### src/rtl/uart_tx_fifo.sv
// ---------------------------------------------------------------------------
// uart_tx_fifo
//   Transmit-only serial port: a DEPTH-entry byte FIFO in front of an 8N1
//   serialiser (LSB first, idle high), plus a small status register.
//
// Parameters
//   DIV    clocks per serial bit (2..65535)
//   DEPTH  FIFO entries, power of two (2..256)
//
// Ports
//   clock   in   system clock, all state on posedge
//   reset   in   asynchronous active-low reset
//   wvalid  in   single-cycle write strobe (address already qualified)
//   wdata   in   write data, bits [7:0] are the byte to send
//   rvalid  in   single-cycle status-read strobe (address already qualified)
//   raddr   in   read address, bits [2:0] decoded (5 = LSR)
//   rdata   out  registered read data
//   tx      out  serial line, registered
//   busy    out  FIFO non-empty or serialiser active
// ---------------------------------------------------------------------------
module uart_tx_fifo #(
  parameter int unsigned DIV   = 16,
  parameter int unsigned DEPTH = 16
) (
  input  logic        clock,
  input  logic        reset,
  input  logic        wvalid,
  input  logic [31:0] wdata,
  input  logic        rvalid,
  input  logic [31:0] raddr,
  output logic [31:0] rdata,
  output logic        tx,
  output logic        busy
);

  localparam int unsigned AW        = $clog2(DEPTH);
  localparam logic [15:0] BAUD_LAST = 16'(DIV - 1);
  localparam logic [AW:0] PTR_ONE   = (AW + 1)'(1);
  localparam logic [2:0]  LSR_ADDR  = 3'd5;

  typedef enum logic [1:0] {
    IDLE  = 2'd0,
    START = 2'd1,
    DATA  = 2'd2,
    STOP  = 2'd3
  } state_t;

  // FIFO ---------------------------------------------------------------------
  logic [7:0]  mem [DEPTH];
  logic [AW:0] wr_ptr;
  logic [AW:0] rd_ptr;
  logic        empty;
  logic        full;
  logic        push;
  logic        pop;
  logic        ovf_set;

  // Serialiser ---------------------------------------------------------------
  state_t      state;
  state_t      state_nx;
  logic [15:0] baud_cnt;
  logic [15:0] baud_nx;
  logic [2:0]  bit_cnt;
  logic [2:0]  bit_nx;
  logic [7:0]  shift;
  logic [7:0]  shift_nx;
  logic        tx_nx;
  logic        baud_done;

  // Status -------------------------------------------------------------------
  logic        overflow;
  logic        lsr_rd;
  logic [31:0] lsr;

  // Pointers carry one extra wrap bit so full and empty are distinguishable.
  assign empty = (wr_ptr == rd_ptr);
  assign full  = (wr_ptr[AW-1:0] == rd_ptr[AW-1:0]) && (wr_ptr[AW] != rd_ptr[AW]);

  // A pop in the same cycle frees the slot, so a write to a full FIFO is
  // still accepted then. Pop is never raised when empty, so a write into an
  // empty FIFO is simply stored and taken on a later edge.
  assign push    = wvalid && (!full || pop);
  assign ovf_set = wvalid && full && !pop;

  assign baud_done = (baud_cnt == BAUD_LAST);

  // Next-state and datapath for the serialiser.
  always_comb begin
    // NOTE: every variable gets a default before the case so no path leaves
    // one unassigned, which would otherwise infer a latch.
    state_nx = state;
    baud_nx  = baud_cnt;
    bit_nx   = bit_cnt;
    shift_nx = shift;
    tx_nx    = tx;
    pop      = 1'b0;

    unique case (state)
      IDLE: begin
        if (!empty) begin
          pop      = 1'b1;
          state_nx = START;
          shift_nx = mem[rd_ptr[AW-1:0]];
          baud_nx  = '0;
          bit_nx   = '0;
          tx_nx    = 1'b0;
        end
      end

      START: begin
        if (baud_done) begin
          baud_nx  = '0;
          state_nx = DATA;
          tx_nx    = shift[0];
          shift_nx = {1'b0, shift[7:1]};
        end else begin
          baud_nx = baud_cnt + 16'd1;
        end
      end

      DATA: begin
        if (baud_done) begin
          baud_nx = '0;
          if (bit_cnt == 3'd7) begin
            state_nx = STOP;
            tx_nx    = 1'b1;
          end else begin
            tx_nx    = shift[0];
            shift_nx = {1'b0, shift[7:1]};
            bit_nx   = bit_cnt + 3'd1;
          end
        end else begin
          baud_nx = baud_cnt + 16'd1;
        end
      end

      STOP: begin
        if (baud_done) begin
          baud_nx = '0;
          if (!empty) begin
            // Chain straight into the next frame with no idle bit.
            pop      = 1'b1;
            state_nx = START;
            shift_nx = mem[rd_ptr[AW-1:0]];
            bit_nx   = '0;
            tx_nx    = 1'b0;
          end else begin
            state_nx = IDLE;
          end
        end else begin
          baud_nx = baud_cnt + 16'd1;
        end
      end

      default: state_nx = IDLE;
    endcase
  end

  // NOTE: sequential state uses non-blocking assignments so every flop
  // samples pre-edge values regardless of statement order.
  always_ff @(posedge clock or negedge reset) begin
    if (!reset) begin
      state    <= IDLE;
      baud_cnt <= '0;
      bit_cnt  <= '0;
      shift    <= '0;
      tx       <= 1'b1;
    end else begin
      state    <= state_nx;
      baud_cnt <= baud_nx;
      bit_cnt  <= bit_nx;
      shift    <= shift_nx;
      tx       <= tx_nx;
    end
  end

  always_ff @(posedge clock or negedge reset) begin
    if (!reset) begin
      wr_ptr <= '0;
      rd_ptr <= '0;
    end else begin
      if (push) wr_ptr <= wr_ptr + PTR_ONE;
      if (pop)  rd_ptr <= rd_ptr + PTR_ONE;
    end
  end

  // NOTE: the storage array has no reset; zeroing the pointers already makes
  // its contents unreachable, and leaving it unreset lets it map to RAM.
  always_ff @(posedge clock) begin
    if (push) mem[wr_ptr[AW-1:0]] <= wdata[7:0];
  end

  // Status register ----------------------------------------------------------
  assign lsr_rd = rvalid && (raddr[2:0] == LSR_ADDR);

  assign lsr = {25'd0, empty && (state == IDLE), empty, 3'd0, overflow, 1'b0};

  // An overflow in the same cycle as an LSR read takes priority over the clear.
  always_ff @(posedge clock or negedge reset) begin
    if (!reset) begin
      overflow <= 1'b0;
    end else if (ovf_set) begin
      overflow <= 1'b1;
    end else if (lsr_rd) begin
      overflow <= 1'b0;
    end
  end

  always_ff @(posedge clock or negedge reset) begin
    if (!reset) begin
      rdata <= '0;
    end else if (rvalid) begin
      rdata <= lsr_rd ? lsr : 32'd0;
    end
  end

  assign busy = !empty || (state != IDLE);

  // Upper bus bits are architecturally ignored.
  logic unused_bits;
  assign unused_bits = ^{wdata[31:8], raddr[31:3]};

endmodule

### config.mk
export PLATFORM = ihp-sg13g2
export DESIGN_NAME = uart_tx_fifo
export DESIGN_NICKNAME = d
export VERILOG_FILES = /design/src/rtl/uart_tx_fifo.sv
export SDC_FILE = /design/constraint.sdc
export NUM_CORES = 1
export LEC_CHECK = 0
export ABC_AREA = 1
export BUFFER_PORTS_ARGS = -buffer_cell sg13g2_buf_4
export CAP_MARGIN = 20
export CORE_UTILIZATION = 53
export DETAILED_ROUTE_END_ITERATION = 16
export PLACE_DENSITY = 0.84
export SETUP_SLACK_MARGIN = 0.2
export SLEW_MARGIN = 20
export SYNTH_ARGS = -nofsm -noshare
export SYNTH_HDL_FRONTEND = slang
export SYNTH_SLANG_ARGS = --single-unit
### constraint.sdc
create_clock -name clock -period 1.3 [get_ports clock]
set_input_delay 0.13 -clock clock [delete_from_list [all_inputs] [get_ports clock]]
set_output_delay 0.13 -clock clock [all_outputs]
set_load 0.01 [all_outputs]
# Word level (Yosys, flattened, before mapping)
# Memory sizes are Yosys's and may differ from the RTL's.
# Cells that the tools add are included.
# W data, S select, Z words.
[word_totals] out_inout_bits=34 inputBits=68 reg_bits=73 mem_bits_rw=128 word_cells=84 mem_count=1
[classes] eq_ne=15 muxes=35 n_reduce_logical=20 addsub=4
[memory_table] name="mem" depth=16 word_bits=8 rd=1 rd_ports_with_merged_regs=0 wr=1 line_no="49" text="logic [7:0] mem [DEPTH];"
[op_table] operator="$mux W8" n=5
[op_table] operator="$mux W16" n=2
[op_table] operator="$pmux W16 S2" n=1
[op_table] operator="$pmux W8 S4" n=1
[op_table] operator="$add A16 B1 Y16 const B" n=1
[op_table] operator="$eq A16 B4 Y1 const B" n=1
[op_table] operator="$mux W1" n=12
[op_table] operator="$mux W3" n=4
[op_table] operator="$ne A2 B2 Y1 const B" n=6
[op_table] operator="$add A5 B1 Y5 const B" n=2
[op_table] operator="$mux W2" n=5
[op_table] operator="$pmux W3 S3" n=1
[op_table] operator="$pmux W2 S4" n=1
[op_table] operator="$reduce_and A4 Y1" n=2
[op_table] operator="$mux W7" n=1
[op_table] operator="$eq A3 B3 Y1 const B" n=2
[op_table] operator="$logic_and A1 B1 Y1" n=6
[op_table] operator="$eq A5 B5 Y1" n=1
[op_table] operator="$reduce_and A5 Y1" n=1
[op_table] operator="$eq A2 B2 Y1 const B" n=2
[op_table] operator="$eq A4 B4 Y1" n=1
[op_table] operator="$pmux W1 S4" n=1
[op_table] operator="$reduce_bool A2 Y1" n=2
[op_table] operator="$add A3 B1 Y3 const B" n=1
[op_table] operator="other kinds (9)" n=12

# Logic depth before layout (Yosys ltp)
# Gate-level depths: netlist of run 1.
[logic_depth] ltp_word=8 mapped_depth=12

# Worst setup path before layout of run 1
# No wires, ideal clock.
[synth_path] path_type="register to register" from="register baud_cnt[0]" to="register wr_ptr[4]" setup_ns=0.123 arrival_time_ns=1.124 path_slack_ns=0.053 period_less_slack_ns=1.247 required_time_ns=1.177 path_stages_with_launch=12 path_cell_list="dfrbpq_1 nand2_2 nor3_2 inv_2 nor3_2 nand3_1 nand3_1 buf_4 nand4_1 buf_4 buf_16 xnor2_1"
[synth_between] elab_chain_cells=5
[synth_lines] element="start, declared" line_no="61" text="logic [15:0] baud_cnt;"
[synth_lines] element="start signal, assigned" line_no="170" text="baud_cnt <= baud_nx;"
[synth_lines] element="$eq A16 B4 Y1" line_no="85" text="assign baud_done = (baud_cnt == BAUD_LAST);"
[synth_lines] element="$mux W1" line_no="138" text="if (baud_done) begin"
[synth_lines] element="$pmux W1 S2" line_no="98" text="unique case (state)"
[synth_lines] element="$logic_or A1 B1 Y1" line_no="82" text="assign push = wvalid && (!full || pop);"
[synth_lines] element="$logic_and A1 B1 Y1" line_no="82"
[synth_lines] element="end signal, assigned" line_no="182" text="if (push) wr_ptr <= wr_ptr + PTR_ONE;"
[synth_lines] element="end, declared" line_no="50" text="logic [AW:0] wr_ptr;"
# No other way between the ends.
# A chain may end at the register's enable or synchronous reset.

# Worst setup path in the final report of run 1
[layout_path] from="register baud_cnt[10]" to="register bit_cnt[2]"
[layout_between] elab_chain_cells=3 word_cells_on_any_way=4 classes_between="3 x eq/ne; 1 x reduce/logical"
[layout_lines] element="$eq A16 B4 Y1 *" line_no="85"
[layout_lines] element="$ne A2 B2 Y1 (no source line)"
[layout_lines] element="$reduce_and A4 Y1 (no source line) *"
[layout_lines] element="end signal, assigned" line_no="171" text="bit_cnt <= bit_nx;"
[layout_lines] element="end, declared" line_no="63" text="logic [2:0] bit_cnt;"
# Mark *: on every way between the ends. The rest lies on a longest branch, timed or not.

==> results by group, run 1 <==
Final layout
  – Final #Nets: 1435
  – Non-filler cells, final: 1377
  – Synthesis-to-layout area growth: 35.62%
  – Commonest non-fill, non-tap cell in the layout: dfrbpq_1
  – Utilization after layout: 0.7368
  – Fillers: 1067
  – Most frequent cells in the layout: 163 x dfrbpq_1, 159 x o21ai_1, 140 x nand2_2, 140 x buf_1, 128 x tiehi
  – Seq. cell area: 8442 µm²
  – Multi-input gate area: 6318 µm²
  – Share of cells above drive strength 1: 0.2796
  – ANT cells: 0

Floorplan
  – Number of core rows: 45
  – Die Area: 43710 µm²
  – Initial Utilization: 0.5433
  – Io pins: 102
  – Die W: 209.1 µm
  – Core area: 29560 µm²
  – Die Y: 209.1 µm
  – N_taps: 0

Placement
  – HPWL Detailed: 22.37 mm
  – Final Wtd Congestion: 0.4967
  – Dpl cells: 1236
  – DP Worst Slack: -0.1371 ns
  – IO buf count: 19

STA
  – Clk_skew: 0.02552 ns
  – Headroom to the max-slew limit: 0.8894
  – Max-fanout violation count: 1
  – Final Critical Period: 1.741 ns
  – Fin. Hold Viols: 0
  – Tightest Pin Transition: 0.2774 ns
  – Fmax: 0.5744 GHz
  – Setup TNS: -56.99 ns
  – Unrepaired setup endpoints after global routing: yes
  – Final Max Tran Viols: 0
  – Setup ws final: -0.4409 ns
  – Setup violations, final: 171
  – Crit share post-route: 1.339

Logic synthesis
  – Sequential share of the synthesized area: 0.5248
  – Most used DFF post-synth: dfrbpq_1
  – Avg Cell Area, Syn: 16.37 µm²
  – Synthesized instance count: 981
  – Yosys reg bits: 172
  – Synth Cell Area: 16060 µm²
  – Warnings, synthesis: 1
  – Synth unique cells: 31

Worst setup path
  – Worst setup SP type: flop
  – CP Max Fanout: 2
  – Required @ worst endpoint: 1.56 ns
  – RR Endpoint: bit_cnt[2]
  – Arr. time, crit path: 2.00 ns
  – CP Class: flop to flop
  – RR Startpoint: baud_cnt[10]
  – Worst r2r path cells: 16
  – FF-to-FF setup slack: -0.44 ns
  – Worst setup EP type: flop

Status
  – Status: complete, but fails checks
  – Failing checks: fanout limit, setup timing

GRT
  – Metal4 Use GR: 0.01545
  – First-pass GRT wire length: 58.19 mm
  – Routing usage on Metal2: 0.3078
  – Antenna violations before repair: 0
  – Gr ovfl total: 0
  – Vias in the first global route: 8196
  – Largest net degree at the start of global routing: 17
  – GRT Total Usage: 0.1132
  – Busiest metal layer after global routing: Metal2
  – GRT Metal3 Usage: 0.1496

Drt
  – 1st-iter DRT viols: 801
  – DRT antenna net count: 0
  – DR vias: 8778
  – DRT Pass-1 Iters: 5
  – WL per Instance: 29.43 µm
  – Final wirelength: 40.53 mm
  – Drt drc: 0
  – Vias per cell: 6.375

Clocking
  – Worst skew pair latency: 0.39 ns
  – CTS Buf Count: 49
  – H-tree depth: 5
  – Root Driver: buf_8
  – Largest buffer count on any clock path: 3
  – Clk slew on worst S/H paths: 0.03 ns
  – CTS tree: done
  – Clock sinks: 172

Flow run
  – Number of max-cap violations: 0

Power
  – Overall power: 24.49 mW
  – PD cells: 1125 nW/µm²
  – Peak VDD IR: 17.13 mV
  – Leakage: 716.5 nW

Worst hold path
  – Hold Path Sink: mem[1][3]
  – Worst hold start: wdata[3]
  – Hold depth: 3
  – Worst hold-check path type: input pin to flop
## area by class of cell
type                    count  share of cell area
flip-flops and latches    172              0.3877
clock inverters            12            0.003000
multi-input cells         651              0.2901
repair buffers            284              0.1826
inverters                  52             0.01525
tie cells                 157             0.05232
clock buffers              49             0.06907
## worst max path at each step
stage / start / end / cells after the start
after floorplan: baud_cnt[0] / wr_ptr[4] / 11
after global placement: baud_cnt[12] / mem[3][7] / 9
after detailed placement: rd_ptr[1] / shift[5] / 12
after CTS: wr_ptr[1] / mem[11][6] / 13
after global routing: rd_ptr[1] / mem[7][7] / 12
final: baud_cnt[10] / bit_cnt[2] / 16
## flip-flops by register name, summed over array words and instances, names as in the netlist
| name | flops |
|---|---|
| mem | 128 |
| baud_cnt | 16 |
| shift | 8 |
| rd_ptr | 5 |
| wr_ptr | 5 |
| bit_cnt | 3 |
| rdata | 3 |
| state | 2 |
| overflow | 1 |
| tx | 1 |
## per-layer routing
layer   vias to the layer above  share of wire  wire length (µm)
Metal5                        -         0.0020                81
Metal4                       13           0.12              4973
Metal3                      665           0.36             14390
Metal2                     4085           0.52             21080
Metal1                     4015              -                 -
## power breakdown
part	switching (mW)	total, mW	internal, mW
Combinational	4.29	7.86	3.56
Sequential	1.01	11.1	10.1
Clock	1.83	5.51	3.68
## cell usage after synthesis (8+ instances only)
cell	instances	area, µm²
buf_4	20	290.3
nand3_1	87	789.3
a21oi_1	48	435.5
buf_1	55	399.2
nor2_1	21	152.4
inv_2	9	65.32
buf_2	9	81.65
nand2_1	197	1430
a22oi_1	12	130.2
nand4_1	22	239.5
nand2b_1	60	544.3
o21ai_1	159	1442
dfrbpq_1	172	8426
xnor2_1	8	116.1
inv_1	42	228.6
buf_16	16	725.8
## critical path, stage by stage, from the launching register on
cell and delay [ns]:
dfrbpq_2 0.19, nor2_2 0.06, nand3_1 0.18, nor3_2 0.14, nand3_1 0.14, buf_1 0.10, buf_1 0.06, buf_1 0.07
buf_1 0.07, buf_1 0.07, buf_1 0.07, nand2_2 0.03, nand3_1 0.15, buf_1 0.13, nor2_2 0.06, nor2_1 0.06
nor2_1 0.05
## per-stage QoR
step / hold WS (ns) / area [µm²]
2_1_floorplan: 0.2270 / 17310
6_report: 0.02415 / 21780
3_3_place_gp: 0.2738 / 18060
4_1_cts: 0.002190 / 21080
5_1_grt: -0.02551 / 21780
3_5_place_dp: 0.2782 / 18070
## repair_timing
action / 4_1_cts / 5_1_grt
gates resized for setup: 174 / 67
hold endpoints to repair: 18 / 0
setup buffers: 53 / 20
pin swaps: 27 / 34
hold buffers: 7 / 0
setup endpoints to repair: 170 / 171
## kinds of logic (layout without fill, tap and decap cells)
kind of cell,after synthesis,after routing,share of synthesized area
simple gates,416,416,0.2174
flops,172,172,0.5248
other cells,2,157,0.0009040
xor+xnor,11,11,0.009944
buf+inv,156,397,0.1175
compound gates,224,224,0.1295
(Power assumes the default switching activity.)
==> run 2: changes to the inputs <==
- ABC_AREA: 1 -> 0
- PLACE_DENSITY: 0.84 -> 0.85
==> results by group, run 2 <==
Status
  – Status: complete, but fails checks
  – Failing checks: fanout limit, setup timing

STA
  – Tightest Pin Transition: 0.3498 ns
  – Max-fanout violation count: 1
  – Clk_skew: 0.01081 ns
  – Unrepaired setup endpoints after global routing: yes
  – Headroom to the max-slew limit: 0.8605
  – Setup ws final: -0.4016 ns
  – Final Max Tran Viols: 0
  – Fin. Hold Viols: 0
  – Fmax: 0.5877 GHz
  – Crit share post-route: 1.309
  – Worst hold slack: 0.03890 ns
  – Setup violations, final: 170
  – Final Critical Period: 1.702 ns

GRT
  – GRT Metal3 Usage: 0.1341
  – Busiest metal layer after global routing: Metal2
  – First-pass GRT wire length: 43.27 mm
  – Largest net degree at the start of global routing: 17
  – Antenna violations before repair: 0
  – GRT Total Usage: 0.08995
  – Vias in the first global route: 6137
  – Metal4 Use GR: 0.003699
  – Routing usage on Metal2: 0.2332
  – Gr ovfl total: 0

Logic synthesis
  – Sequential share of the synthesized area: 0.5497
  – Avg Cell Area, Syn: 22.91 µm²
  – Commonest cells post-synth: 172 x dfrbpq_1, 148 x mux2_1, 62 x buf_1, 35 x o21ai_1, 33 x mux4_1
  – Yosys reg bits: 172
  – Synth top area cells: dfrbpq_1 55%, mux2_1 18%, mux4_1 8.2%, buf_1 2.9%, o21ai_1 2.1%
  – Synth unique cells: 32
  – Post-synth top area share: 0.5497
  – Synthesized instance count: 669
  – Warnings, synthesis: 1
  – Synth area leader: dfrbpq_1
  – Synth Cell Area: 15330 µm²
  – Most frequent cell after synthesis: dfrbpq_1
  – Most used DFF post-synth: dfrbpq_1

Final layout
  – Share of cells above drive strength 1: 0.1653
  – Fillers: 1123
  – Final #Nets: 1038
  – Multi-input gate area: 6095 µm²
  – Synthesis-to-layout area growth: 28.02%
  – ANT cells: 0
  – Seq. cell area: 8437 µm²
  – Most frequent cells in the layout: 166 x dfrbpq_1, 148 x mux2_1, 128 x tiehi, 101 x buf_1, 63 x buf_8
  – Max FFs per register: 128
  – Commonest non-fill, non-tap cell in the layout: dfrbpq_1

Drt
  – DRT Metal2 WL: 15.43 mm
  – 1st-iter DRT viols: 396
  – DRT Pass-1 Iters: 5
  – WL per Instance: 30.15 µm
  – Final wirelength: 29.54 mm
  – DR WL Metal4: 1.643 mm
  – Metal3 WL post-DR: 12.44 mm
  – DR vias: 6094
  – Drt drc: 0
  – Vias per cell: 6.218
  – DRT antenna net count: 0

Clocking
  – Worst skew pair latency: 0.38 ns
  – Clock sinks: 172
  – Largest buffer count on any clock path: 3
  – Clk slew on worst S/H paths: 0.03 ns
  – CTS Buf Count: 49
  – CTS tree: done
  – H-tree depth: 5
  – Root Driver: buf_8

Worst setup path
  – Worst setup EP type: flop
  – CP Max Fanout: 8
  – Arr. time, crit path: 1.95 ns
  – CP Class: flop to flop
  – Required @ worst endpoint: 1.55 ns
  – FF-to-FF setup slack: -0.40 ns
  – Worst setup SP type: flop

Placement
  – HPWL Detailed: 18.60 mm
  – IO buf count: 19
  – DP Worst Slack: -0.3722 ns
  – Final Wtd Congestion: 0.5246

Worst hold path
  – Worst hold-check path type: input pin to flop

Floorplan
  – Die Y: 205.1 µm
  – Die W: 205.1 µm
  – Initial Utilization: 0.5440
  – N_taps: 0
  – Io pins: 102
  – Die Area: 42050 µm²
  – Core area: 28180 µm²
  – Number of core rows: 44

Power
  – Peak VDD IR: 27.75 mV
  – PD cells: 1183 nW/µm²
  – Leakage: 715.2 nW
  – Overall power: 23.22 mW

Flow run
  – Number of max-cap violations: 0
-- run 2: changes by cell type after synthesis, moves of 33 or more --
cell / change
a21oi_1: -37
mux2_1: +148
mux4_1: +33
nand2_1: -171
nand2b_1: -54
nand3_1: -59
o21ai_1: -124
-- run 2: cells by family (layout without fill, tap and decap cells) --
logic type             count (synthesis)  count (layout)  share of synthesized area
buffers and inverters                107             263                    0.06072
other                                  2             157                  0.0009469
AO/OA/AOI/OAI                         57              57                    0.03549
multiplexers                         181             181                     0.2572
XOR/XNOR                              17              17                    0.01610
flip-flops                           172             172                     0.5497
AND/OR/NAND/NOR                      133             133                    0.07989
-- run 2: worst paths after layout --
kind                                      to  depth (start not counted)         start
worst max-delay path                shift[6]                         11  baud_cnt[15]
worst min-delay path                rdata[1]                          3      raddr[0]
worst max register to register      shift[6]                         11  baud_cnt[15]
worst min register to register     rd_ptr[4]                          1     rd_ptr[4]
max in group asynchronous          wr_ptr[4]                          4         reset
min in group asynchronous       baud_cnt[14]                          2         reset
-- run 2: layout make-up --
cell class | count | share of cell area
tie cells | 157 | 0.05806
inverters | 12 | 0.003606
repair buffers | 190 | 0.1179
multi-input cells | 388 | 0.3106
clock buffers | 49 | 0.07665
clock inverters | 12 | 0.003328
flip-flops and latches | 172 | 0.4299
-- run 2: routing by layer --
layer	share of wire	up-vias
Metal5	0.0012	-
Metal4	0.056	8
Metal3	0.42	238
Metal2	0.52	2862
Metal1	-	2986
-- run 2: repair_timing --
| action | CTS | global route |
|---|---|---|
| setup buffers | 31 | 13 |
| hold buffers | 10 | 0 |
| gates resized for setup | 39 | 20 |
| pin swaps | 26 | 15 |
| endpoints found under the setup margin | 172 | 172 |
| endpoints found under the hold margin | 37 | 0 |
-- run 2: report_power, final --
part	total [mW]	internal, mW	switching (mW)
Clock	5.43	3.68	1.75
Sequential	11.2	10.3	0.873
Combinational	6.61	3.91	2.70
Total	23.2	17.9	5.33
-- run 2: worst max-delay path, cell delays in order, from the launching register on --
cell and delay, ns:
dfrbpq_1 0.18, nor4_2 0.20, buf_1 0.12, buf_1 0.07
buf_1 0.06, buf_1 0.07, nand4_1 0.10, buf_2 0.13
buf_8 0.09, o21ai_1 0.22, buf_8 0.16, mux2_1 0.17
-- run 2: through the flow --
stage	setup TNS [ns]	cell area, µm²	instances	utilization
3_3_place_gp	-33.40	17220	865	0.6109
5_1_grt	-68.09	19620	980	0.6964
4_1_cts	-23.78	19400	967	0.6883
3_5_place_dp	-40.72	17220	865	0.6109
2_1_floorplan	-14.12	16720	824	-
6_report	-52.33	19620	980	0.6964
